This design was run with modified .lib files in place of the original ASAP7 PDK's. Gate delays, capacitances and power were changed (see the excerpt below), so these are not the results of the original ASAP7. The PDK's .lef, .gds and wire RC files are unchanged.

`src/rtl/mdio_phy_responder.sv`:
```
// mdio_phy_responder: Clause 22 MDIO PHY responder with 32x16 register file; define MDIO_PREAMBLE_SUPPRESS_EN to accept frames without preamble
module mdio_phy_responder #(
    parameter logic [4:0]  PHY_ADDR     = 5'd1,
    parameter int          PREAMBLE_LEN = 32,
    parameter logic [15:0] PHY_ID1      = 16'h0141,
    parameter logic [15:0] PHY_ID2      = 16'h0CC2
) (
    input  logic        clk,
    input  logic        rst,
    input  logic        mdc,
    input  logic        mdio_i,
    output logic        mdio_o,
    output logic        mdio_oe,
    output logic        wr_strobe,
    output logic [4:0]  wr_regad,
    output logic [15:0] wr_data,
    output logic        rd_strobe,
    output logic        frame_err,
    output logic [15:0] ctrl_reg
);
`ifdef MDIO_PREAMBLE_SUPPRESS_EN
    localparam logic SUPPRESS = 1'b1;
`else
    localparam logic SUPPRESS = 1'b0;
`endif
    localparam int PW = $clog2(PREAMBLE_LEN + 1);
    localparam logic [PW-1:0] PMAX = PW'(PREAMBLE_LEN);
    typedef enum logic [2:0] {IDLE, ST1, OP, PHYAD, REGAD, TA, DATA} state_t;
    state_t state, state_n;
    logic [1:0] mdc_s, mdio_s;
    logic mdc_d, mdc_rise, din, last;
    logic [PW-1:0] pre_cnt;
    logic [3:0] cnt, phy;
    logic [4:0] regad;
    logic op0, is_rd, skip;
    logic [15:0] sh, wd;
    logic [15:0] regs [32];
    logic err_n, wr_n, rd_n, oe_n, o_n;
    assign mdc_rise = mdc_s[1] & ~mdc_d;
    assign din = mdio_s[1];
    assign last = cnt == 4'd15;
    assign wd = {sh[14:0], din};
    assign ctrl_reg = regs[0];
    function automatic logic [15:0] rst_val(input int i);
        return i == 0 ? 16'h1140 : i == 1 ? 16'h7949 : i == 2 ? PHY_ID1 : i == 3 ? PHY_ID2 : 16'h0;
    endfunction
    always_ff @(posedge clk or posedge rst)
        if (rst)
            state <= IDLE;
        else
            state <= state_n;
    always_comb begin
        state_n = state;
        if (mdc_rise)
            case (state)
                IDLE:    state_n = (!din && (SUPPRESS || pre_cnt == PMAX)) ? ST1 : IDLE;
                ST1:     state_n = din ? OP : IDLE;
                OP:      state_n = !cnt[0] ? OP : (op0 != din) ? PHYAD : IDLE;
                PHYAD:   state_n = cnt == 4'd4 ? REGAD : PHYAD;
                REGAD:   state_n = cnt == 4'd4 ? TA : REGAD;
                TA:      state_n = (!cnt[0] && !is_rd && !din) ? IDLE : cnt[0] ? DATA : TA;
                DATA:    state_n = last ? IDLE : DATA;
                default: state_n = IDLE;
            endcase
    end
    always_comb begin
        err_n = 1'b0;
        wr_n = 1'b0;
        rd_n = 1'b0;
        oe_n = mdio_oe;
        o_n = mdio_o;
        if (mdc_rise)
            case (state)
                ST1: err_n = !din;
                OP:  err_n = cnt[0] && op0 == din;
                TA: begin
                    err_n = !cnt[0] && !is_rd && !din;
                    oe_n = is_rd && !skip;
                    o_n = cnt[0] && is_rd && !skip && sh[15];
                end
                DATA: begin
                    wr_n = last && !is_rd && !skip;
                    rd_n = last && is_rd && !skip;
                    oe_n = !last && is_rd && !skip;
                    o_n = !last && is_rd && !skip && sh[15];
                end
                default: ;
            endcase
    end
    // Field shift registers load on every edge of their state; only the final edge's value matters.
    always_ff @(posedge clk or posedge rst)
        if (rst) begin
            mdc_s <= '0;
            mdio_s <= '0;
            mdc_d <= 1'b0;
            pre_cnt <= '0;
            cnt <= '0;
            phy <= '0;
            regad <= '0;
            op0 <= 1'b0;
            is_rd <= 1'b0;
            skip <= 1'b0;
            sh <= '0;
            mdio_o <= 1'b0;
            mdio_oe <= 1'b0;
            wr_strobe <= 1'b0;
            rd_strobe <= 1'b0;
            frame_err <= 1'b0;
            wr_regad <= '0;
            wr_data <= '0;
        end else begin
            mdc_s <= {mdc_s[0], mdc};
            mdio_s <= {mdio_s[0], mdio_i};
            mdc_d <= mdc_s[1];
            mdio_o <= o_n;
            mdio_oe <= oe_n;
            wr_strobe <= wr_n;
            rd_strobe <= rd_n;
            frame_err <= err_n;
            if (wr_n) begin
                wr_regad <= regad;
                wr_data <= wd;
            end
            if (mdc_rise) begin
                cnt <= state_n != state ? 4'd0 : cnt + 4'd1;
                if (state == IDLE)
                    pre_cnt <= !din ? '0 : pre_cnt == PMAX ? pre_cnt : pre_cnt + PW'(1);
                if (state == OP) begin
                    op0 <= din;
                    is_rd <= op0;
                end
                if (state == PHYAD) begin
                    phy <= {phy[2:0], din};
                    skip <= {phy, din} != PHY_ADDR;
                end
                if (state == REGAD) begin
                    regad <= {regad[3:0], din};
                    sh <= regs[{regad[3:0], din}];
                end
                if ((state == TA && cnt[0]) || state == DATA)
                    sh <= {sh[14:0], din};
            end
        end
    // Soft reset: a committed reg0 bit15 reloads every register on the following clk.
    always_ff @(posedge clk or posedge rst)
        if (rst)
            for (int i = 0; i < 32; i++)
                regs[i] <= rst_val(i);
        else if (regs[0][15])
            for (int i = 0; i < 32; i++)
                regs[i] <= rst_val(i);
        else if (wr_n && (regad == 5'd0 || regad > 5'd3))
            regs[regad] <= wd;
endmodule

```
`config.mk`:
```
export PLATFORM = asap7
export DESIGN_NAME = mdio_phy_responder
export DESIGN_NICKNAME = d
export VERILOG_FILES = /design/src/rtl/mdio_phy_responder.sv
export SDC_FILE = /design/constraint.sdc
export NUM_CORES = 1
export LEC_CHECK = 0
export BC_NLDM_LIB_FILES = /design/modified/asap7sc7p5t_AO_RVT_FF_nldm_211120.lib /design/modified/asap7sc7p5t_INVBUF_RVT_FF_nldm_220122.lib /design/modified/asap7sc7p5t_OA_RVT_FF_nldm_211120.lib /design/modified/asap7sc7p5t_SIMPLE_RVT_FF_nldm_211120.lib /design/modified/asap7sc7p5t_SEQ_RVT_FF_nldm_220123.lib
export BUFFER_PORTS_ARGS = -buffer_cell BUFx2_ASAP7_75t_R
export CAP_MARGIN = 15
export CORE_MARGIN = 1.5
export CORE_UTILIZATION = 30
export CORNER = BC
export DETAILED_ROUTE_END_ITERATION = 8
export GPL_TIMING_DRIVEN = 1
export MAX_ROUTING_LAYER = M5
export PLACE_DENSITY = 0.5
export SYNTH_ARGS = -nofsm -noshare
export SYNTH_HDL_FRONTEND = slang
export SYNTH_SLANG_ARGS = --single-unit
```
`constraint.sdc`:
```
# times in ps, capacitances in fF
create_clock -name clk -period 3000 [get_ports clk]
set_input_delay 450 -clock clk [delete_from_list [all_inputs] [get_ports clk]]
set_output_delay 450 -clock clk [all_outputs]
set_load 2 [all_outputs]
```
`asap7_excerpts/config.mk`:
```
# Some lines of asap7/config.mk
# A value set with ?= is a default, which the design's own settings replace.
export DONT_USE_CELLS          = *x1p*_ASAP7* *xp*_ASAP7*
export DONT_USE_CELLS          += SDF* ICG*
export IO_PLACER_H             ?= M4
export IO_PLACER_V             ?= M5
export PLACE_DENSITY ?= 0.60
export MIN_ROUTING_LAYER       ?= M2
export MIN_CLK_ROUTING_LAYER   ?= M4
export MAX_ROUTING_LAYER       ?= M7
```
`asap7_excerpts/tech.lef`:
```
# Some lines of asap7/lef/asap7_tech_1x_201209.lef
LAYER M2
  TYPE ROUTING ;
  DIRECTION HORIZONTAL ;
  WIDTH 0.018 ;
  PITCH 0.045 0.036 ;
END M2
LAYER M3
  TYPE ROUTING ;
  DIRECTION VERTICAL ;
  PITCH 0.036 ;
  WIDTH 0.018 ;
END M3
LAYER M4
  TYPE ROUTING ;
  DIRECTION HORIZONTAL ;
  PITCH 0.048 ;
  WIDTH 0.024 ;
END M4
LAYER M5
  TYPE ROUTING ;
  DIRECTION VERTICAL ;
  PITCH 0.048 ;
  WIDTH 0.024 ;
END M5
LAYER M6
  TYPE ROUTING ;
  DIRECTION HORIZONTAL ;
  PITCH 0.064 ;
  WIDTH 0.032 ;
END M6
LAYER M7
  TYPE ROUTING ;
  DIRECTION VERTICAL ;
  PITCH 0.064 ;
  WIDTH 0.032 ;
  TYPE ROUTING ;
  DIRECTION VERTICAL ;
END M7
# Some lines of asap7/lef/asap7sc7p5t_28_R_1x_220121a.lef
SITE asap7sc7p5t
  CLASS CORE ;
  SIZE 0.054 BY 0.270 ;
END asap7sc7p5t
```
`asap7_excerpts/setRC.tcl`:
```
# Some lines of asap7/setRC.tcl
# Resistance in kohm and capacitance in fF, per um of wire. Final timing uses extracted values instead.
set_layer_rc -layer M2 -resistance 4.62311E-02 -capacitance 1.84542E-01
set_layer_rc -layer M3 -resistance 3.63251E-02 -capacitance 1.53955E-01
set_layer_rc -layer M4 -resistance 2.03083E-02 -capacitance 1.89434E-01
set_layer_rc -layer M5 -resistance 1.93005E-02 -capacitance 1.71593E-01
set_layer_rc -layer M6 -resistance 1.18619E-02 -capacitance 1.76146E-01
set_layer_rc -layer M7 -resistance 1.25311E-02 -capacitance 1.47030E-01
set_wire_rc -signal -resistance 3.23151E-02 -capacitance 1.73323E-01
set_wire_rc -clock -resistance 5.13971E-02 -capacitance 1.44549E-01
```
`asap7_excerpts/modified/cells.lib`:
```
/* modified .lib: these are not the original PDK's values */
/* An excerpt, not the whole library; the values are the modified ones that the flow read. Cells:
   for some kinds of gate, the type with the most instances after synthesis of run 1. It also covers
   part of the worst setup path after synthesis of run 1. Delay tables are given for some arcs of
   that path, cut to the rows and columns near its slews and loads. Further tables are examples,
   with their first few index points only. All files have the units and conditions of the first.
   Everything else is left out. */
/* /design/modified/asap7sc7p5t_AO_RVT_FF_nldm_211120.lib (modified) */
library (asap7sc7p5t_AO_RVT_FF_nldm_211120) {
  delay_model : table_lookup;
  capacitive_load_unit (1,ff);
  leakage_power_unit : "1pW";
  time_unit : "1ps";
  voltage_unit : "1V";
  input_threshold_pct_fall : 50;
  input_threshold_pct_rise : 50;
  nom_voltage : 0.77;
  output_threshold_pct_fall : 50;
  output_threshold_pct_rise : 50;
  slew_lower_threshold_pct_fall : 10;
  slew_lower_threshold_pct_rise : 10;
  slew_upper_threshold_pct_fall : 90;
  slew_upper_threshold_pct_rise : 90;
  lu_table_template (delay_template_7x7_x1) {
    variable_1 : input_net_transition;
    variable_2 : total_output_net_capacitance;
  }
  cell (AO21x1_ASAP7_75t_R) {
    area : 0.08748;
    leakage_power () {
      value : 77.0942;
    }
    pin (Y) {
      direction : output;
      function : "(A1 * A2) + (B)";
      timing () {
        related_pin : "A1";
        timing_sense : positive_unate;
        timing_type : combinational;
        cell_rise (delay_template_7x7_x1) {
          index_1 ("5, 10");
          index_2 ("0.72, 1.44");
          values ( \
            "11.6902, 13.8468", \
            "12.5226, 14.6827" \
          );
        }
      }
    }
    pin (A1) {
      direction : input;
      capacitance : 0.545607;
      rise_capacitance : 0.545607;
      fall_capacitance : 0.538205;
    }
    pin (A2) {
      direction : input;
      capacitance : 0.558072;
      rise_capacitance : 0.558072;
      fall_capacitance : 0.557921;
    }
    pin (B) {
      direction : input;
      capacitance : 0.558327;
      rise_capacitance : 0.5516;
      fall_capacitance : 0.558327;
    }
  }
}
/* /design/modified/asap7sc7p5t_INVBUF_RVT_FF_nldm_220122.lib (modified) */
library (asap7sc7p5t_INVBUF_RVT_FF_nldm_211120) {
  lu_table_template (delay_template_7x7_x1) {
    variable_1 : input_net_transition;
    variable_2 : total_output_net_capacitance;
  }
  power_lut_template (power_template_7x7_x1) {
    variable_1 : input_transition_time;
    variable_2 : total_output_net_capacitance;
  }
  cell (BUFx2_ASAP7_75t_R) {
    area : 0.0729;
    leakage_power () {
      value : 101.765;
    }
    pin (Y) {
      direction : output;
      function : "A";
      timing () {
        related_pin : "A";
        timing_sense : positive_unate;
        timing_type : combinational;
        cell_rise (delay_template_7x7_x1) {
          index_1 ("5, 10");
          index_2 ("1.44, 2.88");
          values ( \
            "12.1913, 14.3885", \
            "13.6562, 15.8478" \
          );
        }
      }
      internal_power () {
        related_pin : "A";
        rise_power (power_template_7x7_x1) {
          index_1 ("5, 10");
          index_2 ("1.44, 2.88");
          values ( \
            "0.241078, 0.25208", \
            "0.233862, 0.243442" \
          );
        }
      }
    }
    pin (A) {
      direction : input;
      capacitance : 0.432782;
      rise_capacitance : 0.432782;
      fall_capacitance : 0.43253;
    }
  }
  cell (INVx1_ASAP7_75t_R) {
    area : 0.04374;
    leakage_power () {
      value : 30.6592;
    }
    pin (Y) {
      direction : output;
      function : "!A";
      timing () {
        related_pin : "A";
        timing_sense : negative_unate;
        timing_type : combinational;
        cell_rise (delay_template_7x7_x1) {
          index_1 ("5, 10, 20");
          index_2 ("0.72, 1.44, 2.88");
          values ( \
            "4.32437, 5.96865, 9.18842", \
            "5.55498, 7.36882, 10.5741", \
            "7.29653, 9.70586, 13.5024" \
          );
        }
      }
    }
    pin (A) {
      direction : input;
      capacitance : 0.717902;
      rise_capacitance : 0.717862;
      fall_capacitance : 0.717902;
    }
  }
}
/* /design/modified/asap7sc7p5t_OA_RVT_FF_nldm_211120.lib (modified) */
library (asap7sc7p5t_OA_RVT_FF_nldm_211120) {
  lu_table_template (delay_template_7x7_x1) {
    variable_1 : input_net_transition;
    variable_2 : total_output_net_capacitance;
  }
  power_lut_template (power_template_7x7_x1) {
    variable_1 : input_transition_time;
    variable_2 : total_output_net_capacitance;
  }
  cell (OAI22x1_ASAP7_75t_R) {
    area : 0.1458;
    leakage_power () {
      value : 118.877;
    }
    pin (Y) {
      direction : output;
      function : "(!A1 * !A2) + (!B1 * !B2)";
      timing () {
        related_pin : "A1";
        timing_sense : negative_unate;
        timing_type : combinational;
        cell_rise (delay_template_7x7_x1) {
          index_1 ("5, 10");
          index_2 ("0.72, 1.44, 2.88");
          values ( \
            "4.81955, 6.10735, 8.59066", \
            "5.53129, 6.81532, 9.32906" \
          );
        }
      }
      internal_power () {
        related_pin : "B2";
        when : "(!A1 * A2 * !B1)";
        rise_power (power_template_7x7_x1) {
          index_1 ("5, 10");
          index_2 ("0.72, 1.44, 2.88");
          values ( \
            "0.599869, 0.601462, 0.605284", \
            "0.58959, 0.590082, 0.596796" \
          );
        }
      }
    }
    pin (A1) {
      direction : input;
      capacitance : 1.05392;
      rise_capacitance : 1.03954;
      fall_capacitance : 1.05392;
    }
    pin (A2) {
      direction : input;
      capacitance : 1.17497;
      rise_capacitance : 1.17497;
      fall_capacitance : 1.17412;
    }
    pin (B1) {
      direction : input;
      capacitance : 0.971863;
      rise_capacitance : 0.970649;
      fall_capacitance : 0.971863;
    }
    pin (B2) {
      direction : input;
      capacitance : 1.09935;
      rise_capacitance : 1.09935;
      fall_capacitance : 1.08487;
    }
  }
}
/* /design/modified/asap7sc7p5t_SIMPLE_RVT_FF_nldm_211120.lib (modified) */
library (asap7sc7p5t_SIMPLE_RVT_FF_nldm_250407) {
  lu_table_template (delay_template_7x7) {
    variable_1 : input_net_transition;
    variable_2 : total_output_net_capacitance;
  }
  cell (AND2x2_ASAP7_75t_R) {
    area : 0.08748;
    cell_leakage_power : 86.82;
    leakage_power () {
      value : 86.82;
    }
    pin (Y) {
      direction : output;
      function : "(A * B)";
      timing () {
        related_pin : "A";
        timing_sense : positive_unate;
        timing_type : combinational;
        cell_rise (delay_template_7x7) {
          index_1 ("5, 10");
          index_2 ("1.44, 2.88, 5.76");
          values ( \
            "13.6336, 15.9681, 19.9951", \
            "14.5436, 16.8759, 20.8976" \
          );
        }
      }
    }
    pin (A) {
      direction : input;
      capacitance : 0.593803;
      rise_capacitance : 0.593803;
      fall_capacitance : 0.581948;
    }
    pin (B) {
      direction : input;
      capacitance : 0.605862;
      rise_capacitance : 0.604946;
      fall_capacitance : 0.605862;
    }
  }
  cell (NAND2x1_ASAP7_75t_R) {
    area : 0.08748;
    cell_leakage_power : 63.5298;
    leakage_power () {
      value : 63.5298;
    }
    pin (Y) {
      direction : output;
      function : "(!A) + (!B)";
      timing () {
        related_pin : "A";
        timing_sense : negative_unate;
        timing_type : combinational;
        cell_rise (delay_template_7x7) {
          index_1 ("5, 10, 20");
          index_2 ("0.72, 1.44");
          values ( \
            "5.58356, 7.02518", \
            "6.76367, 8.2139", \
            "8.8519, 10.5774" \
          );
        }
      }
    }
    pin (A) {
      direction : input;
      capacitance : 1.00345;
      rise_capacitance : 1.00345;
      fall_capacitance : 0.972138;
    }
    pin (B) {
      direction : input;
      capacitance : 1.00491;
      rise_capacitance : 1.00341;
      fall_capacitance : 1.00491;
    }
  }
  cell (NOR2x1_ASAP7_75t_R) {
    area : 0.08748;
    cell_leakage_power : 63.7633;
    leakage_power () {
      value : 63.7633;
    }
    pin (Y) {
      direction : output;
      function : "(!A * !B)";
      timing () {
        related_pin : "A";
        timing_sense : negative_unate;
        timing_type : combinational;
        cell_rise (delay_template_7x7) {
          index_1 ("5, 10");
          index_2 ("0.72, 1.44");
          values ( \
            "7.34494, 9.38989", \
            "8.66425, 10.7745" \
          );
        }
      }
    }
    pin (A) {
      direction : input;
      capacitance : 0.958707;
      rise_capacitance : 0.92642;
      fall_capacitance : 0.958707;
    }
    pin (B) {
      direction : input;
      capacitance : 0.971687;
      rise_capacitance : 0.971687;
      fall_capacitance : 0.969962;
    }
  }
  cell (OR3x1_ASAP7_75t_R) {
    area : 0.08748;
    cell_leakage_power : 110.666;
    leakage_power () {
      value : 110.666;
    }
    pin (Y) {
      direction : output;
      function : "(A) + (B) + (C)";
      timing () {
        related_pin : "A";
        timing_sense : positive_unate;
        timing_type : combinational;
        cell_rise (delay_template_7x7) {
          index_1 ("5, 10");
          index_2 ("0.72, 1.44, 2.88");
          values ( \
            "11.2836, 13.6347, 18.0414", \
            "12.8732, 15.2272, 19.6423" \
          );
        }
      }
    }
    pin (A) {
      direction : input;
      capacitance : 0.529493;
      rise_capacitance : 0.529493;
      fall_capacitance : 0.528498;
    }
    pin (B) {
      direction : input;
      capacitance : 0.496681;
      rise_capacitance : 0.487183;
      fall_capacitance : 0.496681;
    }
    pin (C) {
      direction : input;
      capacitance : 0.523477;
      rise_capacitance : 0.512862;
      fall_capacitance : 0.523477;
    }
  }
  cell (TIEHIx1_ASAP7_75t_R) {
    area : 0.04374;
    cell_leakage_power : 1.21078;
    leakage_power () {
      value : 1.21078;
    }
    pin (H) {
      direction : output;
      function : "1";
    }
  }
  cell (XOR2x2_ASAP7_75t_R) {
    area : 0.16038;
    cell_leakage_power : 171.915;
    leakage_power () {
      value : 171.915;
    }
    pin (Y) {
      direction : output;
      function : "(A * !B) + (!A * B)";
      timing () {
        related_pin : "A";
        timing_sense : non_unate;
        timing_type : combinational;
        cell_rise (delay_template_7x7) {
          index_1 ("5, 10");
          index_2 ("1.44, 2.88, 5.76");
          values ( \
            "23.4709, 26.0977, 30.5693", \
            "24.9618, 27.5928, 32.0635" \
          );
        }
      }
    }
    pin (A) {
      direction : input;
      capacitance : 0.707036;
      rise_capacitance : 0.65229;
      fall_capacitance : 0.707036;
    }
    pin (B) {
      direction : input;
      capacitance : 0.768035;
      rise_capacitance : 0.768035;
      fall_capacitance : 0.763392;
    }
  }
}
/* /design/modified/asap7sc7p5t_SEQ_RVT_FF_nldm_220123.lib (modified) */
library (asap7sc7p5t_SEQ_RVT_FF_nldm_220123) {
  lu_table_template (delay_template_7x7) {
    variable_1 : input_net_transition;
    variable_2 : total_output_net_capacitance;
  }
  power_lut_template (passive_power_template_7x1) {
    variable_1 : input_transition_time;
  }
  cell (DFFASRHQNx1_ASAP7_75t_R) {
    area : 0.37908;
    leakage_power () {
      value : 204.018;
    }
    pin (QN) {
      direction : output;
      function : "IQN";
      timing () {
        related_pin : "CLK";
        timing_sense : non_unate;
        timing_type : rising_edge;
        cell_fall (delay_template_7x7) {
          index_1 ("5, 10");
          index_2 ("0.72, 1.44, 2.88, 5.76");
          values ( \
            "27.0266, 29.9261, 34.5999, 41.7285", \
            "28.1604, 31.0636, 35.7379, 42.8644" \
          );
        }
      }
    }
    pin (CLK) {
      direction : input;
      capacitance : 0.452837;
      rise_capacitance : 0.452837;
      fall_capacitance : 0.452662;
      internal_power () {
        when : "(!D * !RESETN * !SETN * !QN)";
        rise_power (passive_power_template_7x1) {
          index_1 ("5, 10");
          values ( \
            "0.35457, 0.34944" \
          );
        }
      }
    }
    pin (D) {
      direction : input;
      capacitance : 0.561086;
      rise_capacitance : 0.561086;
      fall_capacitance : 0.55846;
    }
    pin (RESETN) {
      direction : input;
      capacitance : 0.722618;
      rise_capacitance : 0.722618;
      fall_capacitance : 0.720273;
    }
    pin (SETN) {
      direction : input;
      capacitance : 1.04801;
      rise_capacitance : 1.0459;
      fall_capacitance : 1.04801;
    }
    ff (IQN,IQNN) {
      clear : "!SETN";
      clocked_on : "CLK";
      next_state : "!D";
      preset : "!RESETN";
    }
  }
}
```
Results with the modified .lib:
; Word-level counts from Yosys, hierarchy flattened
; Cells that the tools add are included.
[totals]
register_bits = 584
out_inout_bits = 42
word_cells = 144
[classes]
addsub = 2
n_lt_le_gt_ge = 4
eq_ne = 14
muxes = 32
bitwise = 4
n_reduce_logical = 36
[ops]
columns = cell, n
row1 = $mux 512, 2
row2 = $bwmux 512, 1
row3 = $bmux 16 s5, 1
row4 = $demux 16 s5, 1
row5 = $mux 16, 5
row6 = $pmux 3 s7, 1
row7 = $logic_and 1x1->1, 18
row8 = $ge 6x6->1 const B, 2
row9 = $mux 3, 4
row10 = $mux 6, 2
row11 = $not 5->6, 2
row12 = $reduce_and 2->1, 5
row13 = $eq 3x3->1 const B, 3
row14 = $mux 2, 4
row15 = $mux 1, 7
row16 = $add 6x1->6 const B, 1
row17 = $eq 3x2->1 const B, 2
row18 = $eq 6x6->1 const B, 1
row19 = $lt 6x1->1 const B, 1
row20 = $reduce_bool 2->1, 3
row21 = $gt 5x2->1 const B, 1
row22 = $logic_not 1->1, 5
row23 = $logic_not 5->1, 1
row24 = $ne 5x1->1 const B, 1
row25 = other kinds (16), 18

; Logic depth before layout (Yosys ltp)
; Gate-level depths: netlist of run 1.
[depth]
word_depth = 8
depth_mapped = 11
ltp_nobuf = 7

; Least setup slack after synthesis of run 1
; No wires, ideal clock.
[synth_path]
kind = flip-flop to output port
from = register regs, in the netlist ctrl_reg[0]
to = output port ctrl_reg[0]
arrival_time_ps = 53.4
required_time_ps = 2550.0
slack_ps = 2496.6
stages_incl_launch_ff = 3
path_buffers = 1
cell_sequence = DFFASRHQNx1 INVx1 BUFx2
[synth_lines]
columns = item, line
row1 = start: declaration, 37  ; logic [15:0] regs [32];
row2 = start signal: indexed assignment, 148  ; regs[i] <= rst_val(i);
row3 = start signal: indexed assignment, 151  ; regs[i] <= rst_val(i);
row4 = start signal: indexed assignment, 153  ; regs[regad] <= wd;
row5 = end: declaration, 19  ; output logic [15:0] ctrl_reg
; No word-level cell between the ends.

; Final worst setup path of run 1
[layout_path]
from = register regs, in the netlist ctrl_reg[15]
to = output port ctrl_reg[15]
; No word-level cell between the ends.

; The excerpt's cells in the synthesized netlist of run 1
[synth_cells_by_type]
columns = lib_cell, n, total_area_um2
row1 = DFFASRHQNx1, 537, 203.566
row2 = OAI22x1, 356, 51.905
row3 = BUFx2, 257, 18.735
row4 = NAND2x1, 192, 16.796
row5 = AO21x1, 184, 16.096
row6 = AND2x2, 140, 12.247
row7 = INVx1, 112, 4.899
row8 = OR3x1, 98, 8.573
row9 = NOR2x1, 10, 0.875
row10 = XOR2x2, 4, 0.642
row11 = TIEHIx1, 1, 0.044
row12 = other types (29), 638, 71.763
row13 = total, 2529, 406.140

; Cell delays on the worst setup path before layout of run 1
; No wires, ideal clock.
[synth_launch]
kind = flip-flop to output port
launch_clock_arrival_ps = 0.0
[synth_path_arcs]
columns = lib_cell, pins, edge_in_out, input_slew_ps, load_cap_fF, arc_delay_ps
row1 = DFFASRHQNx1, CLK->QN, rise->fall, 0.0, 2.86, 33.4
row2 = INVx1, A->Y, fall->rise, 19.8, 0.43, 6.3
row3 = BUFx2, A->Y, rise->rise, 7.3, 2.00, 13.7
[synth_capture]
arrival_time_ps = 53.4
required_time_ps = 2550.0
slack_ps = 2496.6

Results with the modified .lib:
==> flow_summary.yaml, run 1 <==
floorplanning:
  initial_core_util_pct: 30.3
  core.rowCount: 135
  fp.dieW_um: 39.8
  fp.dieH_um: 39.8
  pin_count: 46
  die_area_um2: 1580
  coreArea_um2: 1340
layout:
  regMostFlops: "regs"
  fillers: 6074
  seq_area_um2: 204
  antenna_cells: 0
  instances_no_fill: 3237
  utilization_pct: 32.6
  multi_input_area_um2: 173
  largest_register_ffs: 449
  final_nets: 2877
  drive_gt1_share_pct: 24.6
  area_growth_pct: 7.74
power:
  pwr-share-comb_pct: 38.4
  p_total_uw: 713
  p_clk_share_pct: 33.8
  power_density_nw_per_um2: 1630
  seq_power_share_pct: 27.8
  p_int_uw: 448
  peakVddDrop_v: 0.000698
  p_leak_nw: 199
  p_sw_share_pct: 37.2
  switchingPower_uw: 265
yosys:
  ys_ff_latch: 537
  yosys-top-cells-area: "DFFASRHQNx1, OAI22x1, OA211x2"
  yosys.cell_types.count: 40
  yosysWarningCount: 1
  syn_inst: 2529
  synth_top_area_share_pct: 50.1
  ys_seq_area_share_pct: 50.1
  avgSynthCellArea_um2: 0.161
  syn_area_um2: 406
  yosysTopAreaCell: "DFFASRHQNx1"
clocking:
  cts-root-buf: "BUFx8"
  clk_pin_slew_worst_paths_ps: 14
  cts_tree: "done"
  cts_sinks: 537
  cts_max_path_buffers: 3
  clkLatencyLatePin_ps: 68
  post_cts_resize_count: 0
  numCtsBuffers: 38
  cts_setup_buffers: 0
  htree_num_levels: 2
  holdBufCountCts: 0
setup_path:
  arrival_ps: 180
  startpoint_type: "flop"
  r2r-start: "regad[1]$_DFFE_PP0P_"
  max_stage_delay_ps: 70
  path_max_fanout: 18
  path_cells: "INVx1, BUFx2"
  setup.worst_path.start: "ctrl_reg[15]$_DFFE_PP0P_"
  worst_path_max_delay_cell: "DFFASRHQNx1"
  worst-endpoint-required_ps: 2550
  crit_type: "flop to output pin"
  worstSetupEndpointType: "output pin"
timing:
  finClkSkew_ps: 6.68
  max_freq_mhz: 1590
  fin_crit_ps: 630
  worstMarginPinSlew_ps: 294
  finalMaxSlewViolations: 0
  relSlewSlack_pct: 8.18
  period_share_pct: 21.0
  final_hold_viol_count: 0
  rsz0062_at_grt: "no"
  tns_ps: 0
  finalSetupViolCount: 0
  setup_ws_ps: 2370
routing:
  ant_nets: 0
  vias: 28000
  first_pass_iters: 4
  top_layer: "M5"
  wl_m2_um: 4890
  wl_m4_um: 776
  viasPerCell: 8.66
  totalWireLength_um: 11500
  drc: 0
  routedWlPerCell_um: 3.56
  drtIter0Drc: 715
  route.m3.wl_um: 5710
global_route:
  gr-total-overflow: 0
  grt_max_degree: 116
  grt_pass1_vias: 23500
  grt_pass1_wl_um: 16400
  track_usage_pct: 11.0
placement:
  port_buffers: 45
  gp_congestion: 0.606
  hpwl_um: 6750
  dp.cells: 3170
  place_worst_setup_slack_ps: 2401
flow_run:
  maxCapViolCount: 0
worst_hold_path:
  worstHoldStart: "mdio_s[0]$_DFF_PP0_"
  hp-class: "flop to flop"
status:
  status: "complete, no violations"
-- per-layer routing --
layer,vias up,global-route usage (%)
M7,-,-
M6,0,-
M5,0,1.11
M4,95,1.39
M3,1395,17.1
M2,17400,21.6
M1,9187,-
-- critical path, delay by kind of cell, from the launching register on --
kind	cells	cell delay, ps
flip-flops	1	70
buffers and inverters	2	40
-- power by group through the flow --
stage,Clock [mW],Combinational [mW],Sequential (mW)
global placement,0,0.267,0.203
detailed placement,0,0.270,0.201
CTS,0.244,0.270,0.198
finish,0.241,0.274,0.198
global route,0.252,0.284,0.198
floorplan,0,0.237,0.189
-- stage by stage --
stage / instance area, µm² / hold WS (ps)
6_report: 438 / 22.2
5_1_grt: 438 / 23.4
4_1_cts: 437 / 22.4
3_5_place_dp: 422 / 24.3
3_3_place_gp: 421 / 24.4
2_1_floorplan: 430 / 22.8
-- kinds of logic after synthesis --
kind of cell | count (synthesis) | synth area share [%]
AOI/OAI and AO/OA | 1022 | 30.6
xor gates and xnor gates | 5 | 0.197
buffers and inverters | 424 | 7.28
DFF | 537 | 50.1
other | 1 | 0.0108
and+or+nand+nor | 540 | 11.8
-- synth_stat cells, drive strengths merged --
cell / instances
AND2: 140
AND3: 22
AND4: 8
AND5: 1
AO21: 184
AO211: 1
AO22: 3
AO221: 17
AO222: 1
AO32: 15
AOI21: 20
AOI221: 1
BUF: 312
DFFASRHQN: 537
INV: 112
NAND2: 193
NAND3: 1
NOR2: 10
NOR3: 1
OA21: 154
OA211: 176
OA22: 25
OA221: 3
OA222: 5
OA33: 1
OAI21: 60
OAI22: 356
OR2: 51
OR3: 98
OR4: 11
OR5: 4
TIEHI: 1
XNOR2: 1
XOR2: 4
-- cell type report --
class | instances | share of cell area, %
clock inverter | 11 | 0.180
inverter | 112 | 1.13
sequential | 537 | 46.5
tie | 537 | 5.37
clock buffer | 55 | 3.34
multi-input combinational | 1567 | 39.5
timing repair buffer | 80 | 1.68
tap | 338 | 2.25
-- worst paths after layout --
kind / cells past startpoint / end / slack (ps)
setup / recovery: 2 / ctrl_reg[15] / 2370
hold / removal: 1 / mdio_s[1]$_DFF_PP0_ / 22
setup reg to reg: 6 / regs[147]$_DFFE_PP0P_ / 2516
hold reg to reg: 1 / mdio_s[1]$_DFF_PP0_ / 22
max in group asynchronous: 4 / regs[171]$_DFFE_PP0P_ / 2431
min in group asynchronous: 2 / regs[268]$_DFFE_PP0P_ / 398
-- cell usage in the layout, fill, tap and decap left out, types with 5 or more instances in the layout --
cell         synthesis  layout
NOR2x1              10      10
OA21x2             154     154
NAND2x1            192     192
AO221x1             17      17
AO32x1              15      15
BUFx2              257      45
DFFASRHQNx1        537     537
AND4x1               8       8
AND2x2             140     140
INVx3                0       5
OA22x2              25      25
AND3x1              22      22
OAI22x1            356     356
BUFx16f              0      42
OAI21x1             60      60
BUFx8                0       5
INVx1              112     109
OR3x1               98      98
BUFx4f              13       8
BUFx6f               9       5
OA222x2              5       5
OA211x2            176     176
INVx2                0       7
AOI21x1             20      20
TIEHIx1              1     537
BUFx3               31      27
OR2x2               51      51
OR4x1               11      11
AO21x1             184     184
Power figures use the tool's default switching activity.
==> inputs of run 2 (changes only) <==
Clock period 3000 ps to 637 ps, I/O delays scaled along.
Results with the modified .lib:
==> run 2 against run 1 <==
Critical endpoint is now regs[398]$_DFFE_PP0P_. Final cell count is 0.31% higher. Critical path depth is 4 higher. Setup slack worse by 2200 ps. Die area unchanged. Final area up 0.18%.
==> flow_summary.yaml, run 2 (synthesized netlist as in run 1, its figures left out) <==
status:
  status: "complete, no violations"
setup_path:
  worst_path_max_delay_cell: "OR3x1"
  worstSetupEndpointType: "flop"
  cp_num_cells: 6
  crit_path_end: "regs[398]$_DFFE_PP0P_"
  path_max_fanout: 27
  cp_top_family: "simple AND/OR/NAND/NOR gates"
  cp.buffers_inverters: 0
  crit_type: "flop to flop"
  ff2ff_path_depth: 6
  startpoint_type: "flop"
  worst-endpoint-required_ps: 697
  max_stage_delay_ps: 88
  setup.worst_path.start: "cnt[0]$_DFFE_PP0P_"
  r2r_end: "regs[398]$_DFFE_PP0P_"
  reg2reg_slack_ps: 207
  crit_top_cell: "OR4x1"
  r2r-start: "cnt[0]$_DFFE_PP0P_"
  path_cells: "OR4x1, OR4x1, OR4x1, AO21x1, OR3x1, AO32x1"
  arrival_ps: 490
global_route:
  gr-total-overflow: 0
  track_usage_pct: 10.8
  grt_pass1_vias: 23300
  grt_max_degree: 119
  grt_pass1_wl_um: 16000
routing:
  totalWireLength_um: 11200
  ant_nets: 0
  drtIter0Drc: 727
  viasPerCell: 8.55
  first_pass_iters: 4
  vias: 27800
  wl_m4_um: 814
  wl_m2_um: 4840
  routedWlPerCell_um: 3.46
  route.m3.wl_um: 5440
  drc: 0
floorplanning:
  fp.dieH_um: 39.8
  initial_core_util_pct: 30.3
  pin_count: 46
  core.rowCount: 135
  coreArea_um2: 1340
  die_area_um2: 1580
  fp.dieW_um: 39.8
clocking:
  numCtsBuffers: 38
  htree_num_levels: 2
  cts_max_path_buffers: 3
  post_cts_resize_count: 0
  cts_setup_buffers: 0
  cts-root-buf: "BUFx8"
  clkLatencyLatePin_ps: 70
  cts_tree: "done"
  clk_pin_slew_worst_paths_ps: 11
  holdBufCountCts: 0
  cts_sinks: 537
layout:
  antenna_cells: 0
  largest_register_ffs: 449
  final_nets: 2885
  multi_input_area_um2: 173
  area_growth_pct: 7.94
  fillers: 6201
  regMostFlops: "regs"
  seq_area_um2: 204
  drive_gt1_share_pct: 24.9
  final_cell_mix: "DFFASRHQNx1, TIEHIx1, OAI22x1, NAND2x1, AO21x1"
worst_hold_path:
  hp-class: "flop to flop"
power:
  pwr-share-comb_pct: 37.7
  switchingPower_mw: 1.24
  p_leak_nw: 201
  p_int_mw: 2.09
  power_density_nw_per_um2: 7600
  p_clk_share_pct: 33.9
  seq_power_share_pct: 28.4
  p_sw_share_pct: 37.4
  peakVddDrop_v: 0.00384
timing:
  final_hold_viol_count: 0
  finClkSkew_ps: 7.63
  max_freq_mhz: 2320
  tns_ps: 0
  period_share_pct: 67.6
  worstMarginPinSlew_ps: 244
  finalMaxSlewViolations: 0
  fin_crit_ps: 430
  rsz0062_at_grt: "no"
  setup_ws_ps: 207
  finalSetupViolCount: 0
  relSlewSlack_pct: 23.8
placement:
  place_worst_setup_slack_ps: 224
  port_buffers: 45
  hpwl_um: 6800
  gp_congestion: 0.618
flow_run:
  maxCapViolCount: 0
## run 2: final cells by class
class                           instances  area share [%]
Clock buffer                           54            3.25
Inverter                              112            1.14
Timing Repair Buffer                   88            1.86
Multi-Input combinational cell       1567            39.5
Tap cell                              338            2.25
Clock inverter                         14           0.246
Sequential cell                       537            46.4
Tie cell                              537            5.36
## run 2: worst min path at each step
stage / from / endpoint / depth (start not counted)
3_3_place_gp: mdio_s[0]$_DFF_PP0_ / mdio_s[1]$_DFF_PP0_ / 1
3_5_place_dp: mdc_s[0]$_DFF_PP0_ / mdc_s[1]$_DFF_PP0_ / 1
4_1_cts: mdc_s[0]$_DFF_PP0_ / mdc_s[1]$_DFF_PP0_ / 1
2_1_floorplan: mdc_s[0]$_DFF_PP0_ / mdc_s[1]$_DFF_PP0_ / 1
5_1_grt: mdc_s[0]$_DFF_PP0_ / mdc_s[1]$_DFF_PP0_ / 1
6_report: mdc_s[0]$_DFF_PP0_ / mdc_s[1]$_DFF_PP0_ / 1
## run 2: per-layer routing
layer  vias to the layer above  track usage [%]  part of all wire [%]
M1                        9205                -                     -
M2                       17100             21.3                    43
M3                        1404             16.5                    48
M4                          98             1.59                   7.2
M5                           0            0.923                   1.3
M6                           0                -                     0
M7                           -                -                     0
## run 2: stage by stage
stage | power [mW] | instances | area (µm²) | hold slack, ps | utilization, %
after floorplan | 2.00 | 3065 | 430 | 22.8 | -
after global placement | 2.21 | 3176 | 422 | 23.5 | 31.5
after detailed placement | 2.21 | 3177 | 422 | 23.7 | 31.5
after CTS | 3.34 | 3245 | 438 | 20.5 | 32.7
after global routing | 3.43 | 3247 | 438 | 22.2 | 32.7
final | 3.33 | 3247 | 438 | 20.5 | 32.7
## run 2: power by group through the flow
stage | clock network, mW | registers [mW] | logic [mW]
floorplan | 0 | 0.887 | 1.12
global placement | 0 | 0.972 | 1.24
detailed placement | 0 | 0.962 | 1.25
CTS | 1.14 | 0.945 | 1.25
global route | 1.18 | 0.950 | 1.30
finish | 1.13 | 0.947 | 1.26
==> inputs of run 3 (changes only) <==
Settings changed: ABC_AREA set to 1.
Clock period 637 ps to 426 ps, I/O delays scaled along.
Results with the modified .lib:
==> run 3 against run 2 <==
Die area up 6.0%. Setup slack worse by 110 ps. Critical path type unchanged. Sequential power up 26%. Critical endpoint is now ctrl_reg[7]$_DFFE_PP0P_. Highest routed layer unchanged.
==> flow_summary.yaml, run 3 <==
status:
  status: "complete, no violations"
placement:
  port_buffers: 45
  hpwl_um: 7460
  gp_congestion: 0.605
  place_area_um2: 452
  place_worst_setup_slack_ps: 108
floorplanning:
  core.rowCount: 140
  fp.dieH_um: 41.0
  pin_count: 46
  coreArea_um2: 1430
  die_area_um2: 1680
  initial_core_util_pct: 30.2
  fp.dieW_um: 41.0
setup_path:
  max_stage_delay_ps: 44
  worst_path_max_delay_cell: "NAND2x1"
  path_max_fanout: 22
  crit_top_cell: "NAND2x1"
  r2r-start: "mdc_d$_DFF_PP0_"
  reg2reg_slack_ps: 99
  cp_top_family: "simple AND/OR/NAND/NOR gates"
  setup.worst_path.start: "mdc_d$_DFF_PP0_"
  startpoint_type: "flop"
  worstSetupEndpointType: "flop"
  path_cells: "INVx1, NOR2x2, AND3x1, NAND2x2, INVx3, BUFx3, NAND2x1, NAND2x1, NAND2x1, OAI22x1"
  crit_type: "flop to flop"
  arrival_ps: 379
  worst-endpoint-required_ps: 478
  cp.buffers_inverters: 3
yosys:
  async_flop_share_pct: 100
  ys_ff_latch: 537
  avgSynthCellArea_um2: 0.161
  syn_inst: 2694
  synthTopCellsByCount: "DFFASRHQNx1, OAI22x1, INVx1, OAI21x1, NAND2x1"
  yosys-top-cells-area: "DFFASRHQNx1, OAI22x1, OAI21x1"
  ys_seq_area_share_pct: 47.1
  ys.flop_type: "DFFASRHQNx1"
  synth_top_area_share_pct: 47.1
  synthMostInstantiatedCell: "DFFASRHQNx1"
  syn_area_um2: 432
  yosysTopAreaCell: "DFFASRHQNx1"
  yosysWarningCount: 1
  yosys.cell_types.count: 38
power:
  p_total_mw: 3.18
  peakVddDrop_v: 0.00478
  p_leak_nw: 198
  power_density_nw_per_um2: 6820
clocking:
  cts_max_path_buffers: 3
  cts-root-buf: "BUFx8"
  cts_sinks: 537
  clk_pin_slew_worst_paths_ps: 11
  clkLatencyLatePin_ps: 67
  cts_setup_buffers: 0
  cts_tree: "done"
  numCtsBuffers: 37
  htree_num_levels: 2
layout:
  fillers: 6641
  area_growth_pct: 7.89
  largest_register_ffs: 449
  antenna_cells: 0
  drive_gt1_share_pct: 11.7
  regMostFlops: "regs"
  final_nets: 3144
  final_cell_mix: "DFFASRHQNx1, TIEHIx1, OAI22x1, INVx1, OAI21x1"
  design_area_um2: 467
  seq_area_um2: 204
  multi_input_area_um2: 190
timing:
  finalSetupViolCount: 0
  relSlewSlack_pct: 18.8
  finClkSkew_ps: 6.39
  final_hold_viol_count: 0
  tns_ps: 0
  rsz0062_at_grt: "no"
  period_share_pct: 76.7
  finalMaxSlewViolations: 0
  setup_ws_ps: 99.1
  fin_crit_ps: 327
  max_freq_mhz: 3060
  worstMarginPinSlew_ps: 260
global_route:
  gr-total-overflow: 0
  track_usage_pct: 10.7
  grt_pass1_vias: 23700
  grt_pass1_wl_um: 16600
  grt_max_degree: 129
flow_run:
  maxCapViolCount: 0
routing:
  drtIter0Drc: 542
  ant_nets: 0
  vias: 28200
  drc: 0
  routedWlPerCell_um: 3.32
  totalWireLength_um: 11700
  viasPerCell: 8.02
  first_pass_iters: 5
worst_hold_path:
  worstHoldStart: "mdc"
  hp-class: "input port to flop"
## run 3: where the power goes
part           total [mW]  switching [mW]  leakage, nW  internal, mW
Combinational       0.399           0.256          125         0.143
Sequential           1.19          0.0374         57.3          1.15
Clock                1.59           0.657         15.7         0.937
## run 3: path summary, 6_finish.rpt
| check | to | depth (start not counted) |
|---|---|---|
| setup / recovery | ctrl_reg[7]$_DFFE_PP0P_ | 10 |
| hold / removal | mdc_s[0]$_DFF_PP0_ | 2 |
| setup reg to reg | ctrl_reg[7]$_DFFE_PP0P_ | 10 |
| hold reg to reg | mdio_s[1]$_DFF_PP0_ | 1 |
| max in group asynchronous | regs[130]$_DFFE_PP0P_ | 3 |
| min in group asynchronous | wr_regad[2]$_DFFE_PP0P_ | 2 |
## run 3: metrics by stage
stage                     instances  hold WS, ps  util [%]
final                          3515         10.5      32.6
after CTS                      3514         2.47      32.5
after global routing           3515         4.46      32.6
after floorplan                3230         22.8         -
after detailed placement       3449         23.2      31.5
after global placement         3449         23.5      31.5
## run 3: area by class of cell
class / instances / area share [%]
clock buffers: 55 / 2.89
clock inverters: 8 / 0.125
inverters: 338 / 3.23
multi-input cells: 1580 / 40.8
flip-flops and latches: 537 / 43.6
well taps: 351 / 2.19
tie cells: 537 / 5.03
repair buffers: 109 / 2.13
## run 3: layer usage
layer	vias up	wire length, µm	GRT usage (%)
M7	-	0	-
M2	17500	5220	21.7
M4	88	748	1.40
M1	9493	-	-
M6	0	0	-
M3	1128	5560	16.0
M5	0	134	0.896
## run 3: cells by family after synthesis
logic type / synth area share [%]
xor+xnor: 0.185
simple gates: 14.3
compound gates: 29.5
other cells: 0.0101
flops: 47.1
buf+inv: 8.95
## run 3: timing repair
item / CTS / global route
hold buffers: 2 / 0
endpoints found under the hold margin: 2 / 0
gates resized for setup: 0 / 0
endpoints found under the setup margin: 0 / 0
